===== src/rtl/shrg_defs.sv =====
// Shared definitions for the shrg_seq shift-register command sequencer:
// opcodes, FSM state encoding and the shift-count width helper.
package shrg_defs;

   localparam logic [1:0] OP_NOP   = 2'd0;
   localparam logic [1:0] OP_LOAD  = 2'd1;
   localparam logic [1:0] OP_SHIFT = 2'd2;
   localparam logic [1:0] OP_SET   = 2'd3;

   typedef enum logic [2:0] {
      IDLE,
      WR,
      ST,
      SH,
      DONE
   } shrg_state_e;

   function automatic int cw_of(input int n);
      return $clog2(n + 1);
   endfunction

endpackage


===== src/rtl/shrg_seq_cnt.sv =====
// Loadable down-counter for shift bursts; last_o flags a value of one.
// Load has priority over decrement.
module shrg_seq_cnt #(
   parameter int CW = 4
) (
   input  logic          clk,
   input  logic          reset,
   input  logic          load_i,
   input  logic [CW-1:0] val_i,
   input  logic          dec_i,
   output logic          last_o
);

   logic [CW-1:0] cnt_q, cnt_d;

   always_comb begin
      cnt_d = cnt_q;
      if (load_i) begin
         cnt_d = val_i;
      end else if (dec_i) begin
         cnt_d = cnt_q - CW'(1);
      end
   end

   always_ff @(posedge clk or negedge reset) begin
      if (!reset) begin
         cnt_q <= '0;
      end else begin
         cnt_q <= cnt_d;
      end
   end

   assign last_o = (cnt_q == CW'(1));

endmodule


===== src/rtl/shrg_seq.sv =====
// Command sequencer driving an N-bit shift register's control pulses.
// Define SHRG_SEQ_SERIAL_SRC_EN to shift cmd_word out LSB first instead of fill.
module shrg_seq
   import shrg_defs::*;
#(
   parameter int N  = 10,
   parameter int CW = cw_of(N)
) (
   input  logic          clk,
   input  logic          reset,
   input  logic          cmd_valid,
   output logic          cmd_ready,
   input  logic [1:0]    cmd_op,
   input  logic [N-1:0]  cmd_word,
   input  logic [CW-1:0] cmd_cnt,
   input  logic          fill,
   output logic [N-1:0]  sr_i,
   output logic          sr_wri,
   output logic          sr_shift,
   output logic          sr_set,
   output logic          sr_data,
   output logic          busy,
   output logic          done
);

   shrg_state_e   state_q, state_d;
   logic          ready_q;
   logic [N-1:0]  sr_i_q;
   logic          wri_q, shift_q, set_q, data_q;
   logic          busy_q, done_q;
   logic          accept;
   logic          cnt_ld, cnt_dec, cnt_last;
   logic [CW-1:0] k;
   logic          src_bit;

   assign k = (cmd_cnt > CW'(N)) ? CW'(N) : cmd_cnt;

   shrg_seq_cnt #(.CW(CW)) u_cnt (
      .clk    (clk),
      .reset  (reset),
      .load_i (cnt_ld),
      .val_i  (k),
      .dec_i  (cnt_dec),
      .last_o (cnt_last)
   );

   always_comb begin
      state_d = state_q;
      accept  = 1'b0;
      cnt_ld  = 1'b0;
      cnt_dec = 1'b0;
      unique case (state_q)
         IDLE: begin
            if (cmd_valid && ready_q) begin
               accept = 1'b1;
               unique case (cmd_op)
                  OP_NOP:  state_d = DONE;
                  OP_LOAD: state_d = WR;
                  OP_SET:  state_d = ST;
                  OP_SHIFT: begin
                     cnt_ld  = 1'b1;
                     state_d = (k == '0) ? DONE : SH;
                  end
               endcase
            end
         end
         WR:   state_d = DONE;
         ST:   state_d = DONE;
         SH: begin
            cnt_dec = 1'b1;
            if (cnt_last) begin
               state_d = DONE;
            end
         end
         DONE: state_d = IDLE;
         default: state_d = IDLE;
      endcase
   end

`ifdef SHRG_SEQ_SERIAL_SRC_EN
   logic [N-1:0] shd_q;

   // First bit comes straight from the word; the shadow holds the rest.
   assign src_bit = (state_q == IDLE) ? cmd_word[0] : shd_q[0];

   always_ff @(posedge clk or negedge reset) begin
      if (!reset) begin
         shd_q <= '0;
      end else if (accept && cmd_op == OP_SHIFT) begin
         shd_q <= cmd_word >> 1;
      end else if (state_q == SH) begin
         shd_q <= shd_q >> 1;
      end
   end
`else
   assign src_bit = fill;
`endif

   always_ff @(posedge clk or negedge reset) begin
      if (!reset) begin
         state_q <= IDLE;
         ready_q <= 1'b0;
         sr_i_q  <= '0;
         wri_q   <= 1'b0;
         shift_q <= 1'b0;
         set_q   <= 1'b0;
         data_q  <= 1'b0;
         busy_q  <= 1'b0;
         done_q  <= 1'b0;
      end else begin
         state_q <= state_d;
         ready_q <= (state_d == IDLE);
         wri_q   <= (state_d == WR);
         shift_q <= (state_d == SH);
         set_q   <= (state_d == ST);
         data_q  <= (state_d == SH) ? src_bit : 1'b0;
         busy_q  <= (state_d != IDLE);
         done_q  <= (state_d == DONE);
         if (accept && cmd_op == OP_LOAD) begin
            sr_i_q <= cmd_word;
         end
      end
   end

   assign cmd_ready = ready_q;
   assign sr_i      = sr_i_q;
   assign sr_wri    = wri_q;
   assign sr_shift  = shift_q;
   assign sr_set    = set_q;
   assign sr_data   = data_q;
   assign busy      = busy_q;
   assign done      = done_q;

endmodule


===== config.mk =====
export PLATFORM = asap7
export DESIGN_NAME = shrg_seq
export DESIGN_NICKNAME = d
export VERILOG_FILES = /design/src/rtl/shrg_defs.sv /design/src/rtl/shrg_seq_cnt.sv /design/src/rtl/shrg_seq.sv
export SDC_FILE = /design/constraint.sdc
export NUM_CORES = 1
export LEC_CHECK = 0
export BUFFER_PORTS_ARGS = -buffer_cell BUFx2_ASAP7_75t_R
export CORE_MARGIN = 1.5
export CORE_UTILIZATION = 43
export CORNER = TC
export DETAILED_ROUTE_END_ITERATION = 10
export GPL_ROUTABILITY_DRIVEN = 0
export PLACE_DENSITY = 0.71
export REMOVE_ABC_BUFFERS = 1
export SLEW_MARGIN = 10
export SYNTH_ARGS = -nofsm -noshare
export SYNTH_HDL_FRONTEND = slang
export SYNTH_SLANG_ARGS = --single-unit

===== constraint.sdc =====
# times in ps, capacitances in fF
create_clock -name clk -period 210 [get_ports clk]
set_input_delay 31.5 -clock clk [delete_from_list [all_inputs] [get_ports clk]]
set_output_delay 31.5 -clock clk [all_outputs]
set_load 0.5 [all_outputs]

==> results of run 1 <==
==> how the worst max path moves through the flow <==
stage	end	start	slack, ps
finish	sr_i[0]$_DFFE_PN0P_	state_q[1]$_DFF_PN0_	-26
global route	sr_i[5]$_DFFE_PN0P_	state_q[1]$_DFF_PN0_	-33
CTS	sr_i[1]$_DFFE_PN0P_	state_q[1]$_DFF_PN0_	-25
detailed placement	u_cnt.cnt_q[2]$_DFFE_PN0P_	state_q[2]$_DFF_PN0_	-20
global placement	sr_i[1]$_DFFE_PN0P_	state_q[1]$_DFF_PN0_	-15
floorplan	state_q[0]$_DFF_PN0_	state_q[1]$_DFF_PN0_	-34
==> placed cells by master, fill, tap and decap left out, drive strengths merged, types with 4 or more instances in the layout <==
cell type   n
BUF        59
DFFASRHQN  23
OR3         4
AO21       13
AND3       11
NAND2       4
INV        26
TIEHI      23
NOR2        4
OA21        6
==> power breakdown <==
group	switching (mW)	internal [mW]	total, mW
Combinational	0.112	0.156	0.268
Sequential	0.0265	0.188	0.214
Clock	0.0373	0.0195	0.0568
==> metrics by stage <==
step	std cells	power [mW]
2_1_floorplan	136	0.366
3_3_place_gp	229	0.469
3_5_place_dp	229	0.473
4_1_cts	238	0.539
5_1_grt	239	0.561
6_report	239	0.539
==> flip-flops by register name, indices dropped and copies added, names as in the netlist <==
| register | flops |
|---|---|
| sr_i | 10 |
| cmd_ready | 1 |
| sr_wri | 1 |
| sr_set | 1 |
| sr_shift | 1 |
| busy | 1 |
| sr_data | 1 |
| u_cnt.cnt_q | 4 |
| state_q | 3 |
==> cells by family (layout without fill, tap and decap cells) <==
| kind of cell | count (synthesis) | after routing | share of synthesized area [%] |
|---|---|---|---|
| and+or+nand+nor | 37 | 37 | 20.6 |
| AOI/OAI and AO/OA | 26 | 26 | 16.7 |
| other | 1 | 23 | 0.258 |
| buffers and inverters | 32 | 85 | 10.1 |
| xor gates and xnor gates | 1 | 1 | 0.944 |
| DFF | 23 | 23 | 51.3 |
==> worst max-delay path, delay by kind of cell, from the launching register on <==
kind / cells / cell delay, ps
simple gates: 3 / 105
flops: 1 / 72
buf+inv: 1 / 26
compound gates: 1 / 16
==> layout make-up <==
| type | instances | area, um^2 |
|---|---|---|
| Multi-Input combinational cell | 64 | 6.53 |
| Timing Repair Buffer | 55 | 4.43 |
| Sequential cell | 23 | 8.72 |
| Tap cell | 44 | 1.28 |
| Inverter | 26 | 1.18 |
| Tie cell | 23 | 1.01 |
| Clock buffer | 4 | 0.292 |
| Fill cell | 207 | 13.8 |
==> timing repair <==
item | 4_1_cts | 5_1_grt
pin swaps | 6 | 6
hold buffers | 3 | 0
gates resized for setup | 3 | 4
setup endpoints to repair | 20 | 22
setup buffers | 1 | 2
gates cloned | 1 | 0
hold endpoints to repair | 25 | 0
==> layer usage <==
| layer | vias to the layer above | global-route usage [%] | share of wire [%] |
|---|---|---|---|
| M7 | - | 0 | 0 |
| M6 | 0 | 0 | 0 |
| M5 | 0 | 1.99 | 5.4 |
| M4 | 21 | 2.30 | 9.7 |
| M3 | 79 | 10.0 | 47 |
| M2 | 704 | 10.8 | 37 |
| M1 | 517 | - | - |
==> flow_summary_export.csv, run 1 <==
group,metric,value,unit
routing,vias,1321,
clock_network,cts_buffer_depth,2,
routing,drtAntennaViolNets,0,
run_status,violations,"negative setup slack",
synth,netlist.area_leader.share,51.3,%
worst_setup_path,cp.required,242,ps
power_and_ir_drop,power_density,23000,nW/um^2
synth,ys.flop_type,"DFFASRHQNx1",
routing,drc,0,
synth,async_flop_share,100,%
synth,synth_top_area_cell,"DFFASRHQNx1",
clock_network,clock-sinks,23,
global_route,grt_pass1_vias,1319,
clock_network,clk_pin_slew_worst_paths,38,ps
floorplanning,core-area,37.2,um^2
routing,postRouteWirelength,349,um
job,max-cap-violations,0,
sta,relSlewSlack,69.2,%
worst_setup_path,arrival,268,ps
final_layout,final_util,63.0,%
floorplanning,fp-row-count,22,
placement,placed_area,22.6,um^2
sta,timing.hold.ws,5.39,ps
clock_network,cts_max_level,1,
synth,ys_seq_area_share,51.3,%
synth,syn_avg_cell_area,0.142,um^2
power_and_ir_drop,ir_drop,6200,uV
placement,dpl.hpwl,283,um
global_route,grt_use_total,5.14,%
power_and_ir_drop,p_leak,16.8,nW
final_layout,antenna_cells,0,
clock_network,numCtsBuffers,3,
synth,synthTopCellsByCount,"INVx1, DFFASRHQNx1, AND3x1, AO21x1",
sta,max_slew.worst_pin.slew,98.5,ps
sta,tns,-393,ps
placement,io_buffer_count,36,
routing,m2_length,130,um
placement,pre_cts_ws,-20.4,ps
worst_setup_path,endpoint_kind,"flip-flop",
worst_setup_path,path_class,"flip-flop to flip-flop",
clock_network,clkLatencyLatePin,48,ps
worst_setup_path,critical_path.cell_chain,"AND2x2 > AND4x2 > BUFx6f > AND3x1 > AO21x1",
synth,syn_area,17.0,um^2
sta,fmax,4240,MHz
routing,wl_per_cell,1.46,um
floorplanning,initial_core_util,45.7,%
final_layout,drive_above_1_share,44.1,%
worst_setup_path,slowest_delay,72,ps
sta,fin_skew,4.89,ps
worst_setup_path,crit_path_start_kind,"flip-flop",
worst_setup_path,timing.rr.start,"state_q[1]$_DFF_PN0_",
routing,avgViaCountPerCell,5.53,
worst_setup_path,path_max_fanout,8,
routing,dr.pass1.iters,2,
routing,wl_m3,163,um
synth,synth_seq_cells,23,
floorplanning,die_w,9.29,um
hold_path,holdCritPathClass,"primary input to asynchronous set/reset pin",
worst_setup_path,reg2reg_setup_slack,-26,ps
sta,period_needed,236,ps
sta,rsz0062_at_grt,"true",
sta,fin_ws,-26.0,ps
worst_setup_path,worstReg2RegEnd,"sr_i[0]$_DFFE_PN0P_",
run_status,outcome,"finished, violations left",
synth,yosys-top-cells-area,"DFFASRHQNx1, INVx1, AND3x1",
routing,wl_m4,34,um
floorplanning,die_area,86.2,um^2
global_route,grt-ovfl-total,0,
clock_network,root_buffer,"BUFx2",
sta,finalHoldViolations,0,
worst_setup_path,cp_slowest_cell,"DFFASRHQNx1",
global_route,grt_max_degree,24,
floorplanning,num_io_pins,37,
synth,yosys_warnings,1,
global_route,grt_pass1_wl,589,um
final_layout,final_area,23.4,um^2
sta,slew_violations,0,
synth,synth_cell_types,28,
floorplanning,die_h,9.29,um
sta,setup_viol,19,
final_layout,synthToLayoutAreaGrowth,38.0,%
routing,drt-initial-drc-count,13,
synth,synthMostInstantiatedCell,"INVx1",
sta,timing.final.crit_share,112,%
worst_setup_path,worst_r2r_path_depth,5,
final_layout,finalNetCount,216,
synth,synth_cells,120,
clock_network,cts_tree,"built",
Power figures use the tool's default switching activity.
==> run 2, diff against run 1 <==
PLACE_DENSITY = 0.69   (was 0.71)
clock period = 280 ps   (was 210 ps; I/O delays follow)
==> flow_summary_export.csv, run 2 (synthesis gave the netlist of run 1 again) <==
group,metric,value,unit
global_route,grt_pass1_vias,1225,
clock_network,cts_setup_buffers,0,
final_layout,final_area,22.1,um^2
sta,fin_skew,4.03,ps
sta,max_slew.worst_pin.slew,103,ps
sta,finalHoldViolations,0,
power_and_ir_drop,seq_power_share,42.6,%
global_route,grt_max_degree,24,
routing,postRouteWirelength,341,um
routing,drtAntennaViolNets,0,
clock_network,numCtsBuffers,3,
routing,drt-initial-drc-count,20,
worst_setup_path,path_depth,5,
run_status,outcome,"finished clean",
final_layout,synthToLayoutAreaGrowth,30.4,%
clock_network,clk_pin_slew_worst_paths,39,ps
worst_setup_path,arrival,285,ps
worst_setup_path,crit_end,"sr_i[9]$_DFFE_PN0P_",
clock_network,cts_max_level,1,
power_and_ir_drop,switching_share,32.8,%
power_and_ir_drop,ir_drop,4790,uV
placement,dpl.hpwl,283,um
power_and_ir_drop,clkPwrFrac,14.4,%
power_and_ir_drop,p_leak,14.5,nW
sta,tns,0,ps
power_and_ir_drop,power_density,17300,nW/um^2
worst_setup_path,endpoint_kind,"flip-flop",
worst_setup_path,cp_slowest_cell,"DFFASRHQNx1",
final_layout,antenna_cells,0,
placement,io_buffer_count,36,
routing,avgViaCountPerCell,5.67,
final_layout,final_common_cell,"BUFx2",
sta,relSlewSlack,67.7,%
routing,vias,1276,
routing,drc,0,
hold_path,hold_depth,2,
floorplanning,die_area,86.2,um^2
floorplanning,fp-row-count,22,
worst_setup_path,worstPathBufferInverterCount,1,
routing,wl_per_cell,1.52,um
sta,rsz0062_at_grt,"false",
sta,slew_violations,0,
worst_setup_path,reg2reg_setup_slack,28,ps
hold_path,holdCritPathClass,"primary input to flip-flop",
final_layout,largest_reg_flops,10,
floorplanning,core-area,37.2,um^2
floorplanning,die_w,9.29,um
worst_setup_path,worstReg2RegEnd,"sr_i[9]$_DFFE_PN0P_",
worst_setup_path,slowest_delay,80,ps
worst_setup_path,cp.required,313,ps
final_layout,final_cell_mix,"BUFx2, INVx1, DFFASRHQNx1, TIEHIx1, AND3x1",
worst_setup_path,crit_path_start_kind,"flip-flop",
worst_setup_path,worst_r2r_path_depth,5,
worst_setup_path,cp_top_family,"simple AND/OR/NAND/NOR gates",
clock_network,root_buffer,"BUFx2",
worst_setup_path,path_max_fanout,11,
worst_setup_path,path_class,"flip-flop to flip-flop",
clock_network,clkLatencyLatePin,48,ps
floorplanning,die_h,9.29,um
sta,setup_viol,0,
sta,timing.final.crit_share,90.0,%
job,max-cap-violations,0,
floorplanning,num_io_pins,37,
placement,placed_area,21.6,um^2
power_and_ir_drop,p_int,0.258,mW
sta,period_needed,252,ps
clock_network,clock-sinks,23,
sta,fmax,3970,MHz
global_route,grt-ovfl-total,0,
final_layout,drive_above_1_share,38.7,%
final_layout,n_fill_cell,219,
global_route,grt_pass1_wl,555,um
floorplanning,initial_core_util,45.7,%
worst_setup_path,cp-startpoint,"state_q[0]$_DFF_PN0_",
clock_network,cts_buffer_depth,2,
worst_setup_path,timing.rr.start,"state_q[0]$_DFF_PN0_",
power_and_ir_drop,p_switching,0.126,mW
power_and_ir_drop,p_comb_share,43.0,%
routing,dr.pass1.iters,2,
clock_network,cts_tree,"built",
global_route,grt_use_total,4.82,%
final_layout,finalNetCount,202,
worst_setup_path,critical_path.cell_chain,"AND2x2 > AND4x2 > NAND2x1 > BUFx3 > AO21x1",
run 2: cell count changes in the layout (fill, tap and decap cells not counted), sizes merged:
cell,previous run,this run
BUF,59,45
run 2: worst min-delay path by stage:
stage	startpoint	to	slack [ps]
2_1_floorplan	reset	busy$_DFF_PN0_	21
3_3_place_gp	reset	u_cnt.cnt_q[1]$_DFFE_PN0P_	60
3_5_place_dp	reset	u_cnt.cnt_q[1]$_DFFE_PN0P_	61
4_1_cts	fill	sr_data$_DFF_PN0_	0.06
5_1_grt	cmd_word[7]	sr_i[7]$_DFFE_PN0P_	4
6_report	cmd_word[7]	sr_i[7]$_DFFE_PN0P_	8
run 2: worst reg2reg max path, stage delays in order, from the launching register on:
cell,delay [ps]
DFFASRHQNx1,80
AND2x2,34
AND4x2,33
NAND2x1,38
BUFx3,32
AO21x1,20
run 2: per-stage QoR:
step                hold WS [ps]  util (%)  setup slack [ps]  total power [mW]  instances
floorplan                   20.8         -              35.7             0.275        136
global placement            59.8      58.0              40.1             0.330        219
detailed placement          60.6      58.0              34.3             0.333        219
CTS                       0.0641      59.3              26.5             0.387        224
global route                4.31      59.5              19.8             0.400        225
finish                      8.40      59.5              28.0             0.384        225
run 2: final cells by class:
| cell class | count | area [um^2] | share of cell area (%) |
|---|---|---|---|
| repair buffers | 41 | 3.03 | 13.7 |
| inverters | 26 | 1.18 | 5.33 |
| flip-flops and latches | 23 | 8.72 | 39.4 |
| tie cells | 23 | 1.01 | 4.54 |
| multi-input cells | 64 | 6.50 | 29.4 |
| clock buffers | 4 | 0.423 | 1.91 |
| well taps | 44 | 1.28 | 5.79 |
run 2: power groups by stage:
stage,Sequential [mW],Clock [mW],Combinational (mW)
after floorplan,0.165,0,0.110
after global placement,0.166,0,0.163
after detailed placement,0.167,0,0.166
after CTS,0.164,0.0563,0.167
after global routing,0.166,0.0588,0.175
final,0.164,0.0551,0.165
run 2: routing by layer:
metal  global-route usage, %  wire, um  vias up  part of all wire, %
M1                         -         -      489                    -
M2                      10.4       132      694                   39
M3                      9.09       158       69                   46
M4                      2.20        29       24                  8.5
M5                      1.94        20        0                  5.9
M6                         0         0        0                    0
M7                         0         0        -                    0
run 2: timing repair:
| action | CTS | global route |
|---|---|---|
| hold endpoints to repair | 4 | 1 |
| gates resized for setup | 0 | 0 |
| hold buffers | 1 | 1 |
| setup endpoints to repair | 0 | 0 |
==> run 3, diff against run 2 <==
CORE_ASPECT_RATIO = 0.7   (was default)
==> flow_summary_export.csv, run 3 (synthesis gave the netlist of run 1 again) <==
group,metric,value,unit
run_status,outcome,"finished clean",
clock_network,root_buffer,"BUFx2",
sta,finalHoldViolations,0,
sta,period_needed,248,ps
global_route,grt_max_degree,24,
global_route,grt_pass1_wl,562,um
worst_setup_path,endpoint_kind,"flip-flop",
global_route,grt-ovfl-total,0,
sta,fmax,4030,MHz
routing,drtAntennaViolNets,0,
worst_setup_path,path_max_fanout,11,
hold_path,holdCritPathClass,"primary input to flip-flop",
routing,avgViaCountPerCell,5.71,
sta,max_slew.worst_pin.slew,102,ps
routing,wl_per_cell,1.52,um
final_layout,multi_input_area,6.50,um^2
sta,timing.final.crit_share,88.6,%
power_and_ir_drop,ir_drop,4210,uV
floorplanning,die_h,8.26,um
final_layout,finalNetCount,199,
routing,postRouteWirelength,329,um
final_layout,final_util,56.5,%
job,max-cap-violations,0,
placement,dp.cells,211,
floorplanning,fp-row-count,19,
floorplanning,die_area,86.8,um^2
floorplanning,core-area,38.2,um^2
placement,io_buffer_count,36,
final_layout,regArea,8.72,um^2
placement,pre_cts_ws,41.2,ps
routing,dr.pass1.iters,2,
worst_setup_path,path_class,"flip-flop to flip-flop",
sta,fin_ws,31.9,ps
power_and_ir_drop,power_density,17100,nW/um^2
clock_network,clk_pin_slew_worst_paths,37,ps
floorplanning,num_io_pins,37,
sta,setup_viol,0,
clock_network,clock-sinks,23,
final_layout,synthToLayoutAreaGrowth,27.1,%
final_layout,finalNonFillerCells,216,
floorplanning,die_w,10.5,um
clock_network,cts_buffer_depth,2,
floorplanning,initial_core_util,44.4,%
final_layout,n_fill_cell,198,
routing,drc,0,
clock_network,clkLatencyLatePin,48,ps
final_layout,largest_reg_flops,10,
routing,vias,1234,
sta,tns,0,ps
placement,dpl.hpwl,273,um
global_route,grt_pass1_vias,1232,
final_layout,final_common_cell,"BUFx2",
worst_setup_path,crit_path_start_kind,"flip-flop",
sta,slew_violations,0,
clock_network,cts_max_level,1,
sta,rsz0062_at_grt,"false",
power_and_ir_drop,p_leak,13.8,nW
global_route,grt_use_total,4.92,%
final_layout,antenna_cells,0,
worst_setup_path,arrival,280,ps
final_layout,drive_above_1_share,37.6,%
clock_network,numCtsBuffers,3,
sta,relSlewSlack,68.3,%
final_layout,final_cell_mix,"BUFx2, INVx1, DFFASRHQNx1, TIEHIx1, AND3x1",
clock_network,cts_tree,"built",
worst_setup_path,cp.required,312,ps
sta,fin_skew,4.25,ps
routing,drt-initial-drc-count,14,
==> run 3: repair_timing <==
item | in CTS | in global routing
resized for setup | 0 | 0
hold endpoints to repair | 0 | 2
hold buffers | 0 | 1
setup buffers | 0 | 0
==> run 3: layout make-up <==
cell class	instances	share of cell area, %
inverters	26	5.47
repair buffers	38	12.9
clock buffers	4	1.35
well taps	38	5.13
flip-flops and latches	23	40.4
tie cells	23	4.66
multi-input cells	64	30.1
==> run 3: worst paths after layout <==
kind,from,end,slack (ps),depth (start not counted)
max,state_q[1]$_DFF_PN0_,state_q[0]$_DFF_PN0_,32,5
min,fill,sr_data$_DFF_PN0_,3,2
max reg2reg,state_q[1]$_DFF_PN0_,state_q[0]$_DFF_PN0_,32,5
min reg2reg,sr_i[8]$_DFFE_PN0P_,sr_i[8]$_DFFE_PN0P_,68,2
max in group asynchronous,reset,sr_i[5]$_DFFE_PN0P_,236,2
min in group asynchronous,reset,u_cnt.cnt_q[0]$_DFFE_PN0P_,13,2
==> run 3: power by group <==
part / switching (mW) / total [mW] / internal (mW)
Sequential: 0.0240 / 0.165 / 0.141
Clock: 0.0277 / 0.0423 / 0.0146
Combinational: 0.0724 / 0.161 / 0.0889
==> run 3: stage by stage <==
step           total power, mW  area (um^2)  hold WS, ps
6_report                 0.369         21.6         3.41
5_1_grt                  0.384         21.6        0.328
4_1_cts                  0.371         21.5         2.07
3_5_place_dp             0.330         21.2         61.3
3_3_place_gp             0.328         21.2         59.5
2_1_floorplan            0.275         17.4         20.8
==> run 3: per-layer routing <==
layer | share of wire [%] | wire [um] | track usage, % | vias to the layer above
M4 | 10 | 33 | 2.79 | 26
M2 | 37 | 123 | 10.5 | 644
M1 | - | - | - | 483
M7 | 0 | 0 | 0 | -
M3 | 45 | 148 | 9.17 | 81
M6 | 0 | 0 | 0 | 0
M5 | 7.3 | 24 | 1.77 | 0
==> run 3: critical path, cell delays in order (launching register included) <==
cell         delay [ps]
DFFASRHQNx1          77
AND2x2               30
AND4x2               44
NAND2x1              33
INVx1                24
OR3x1                21
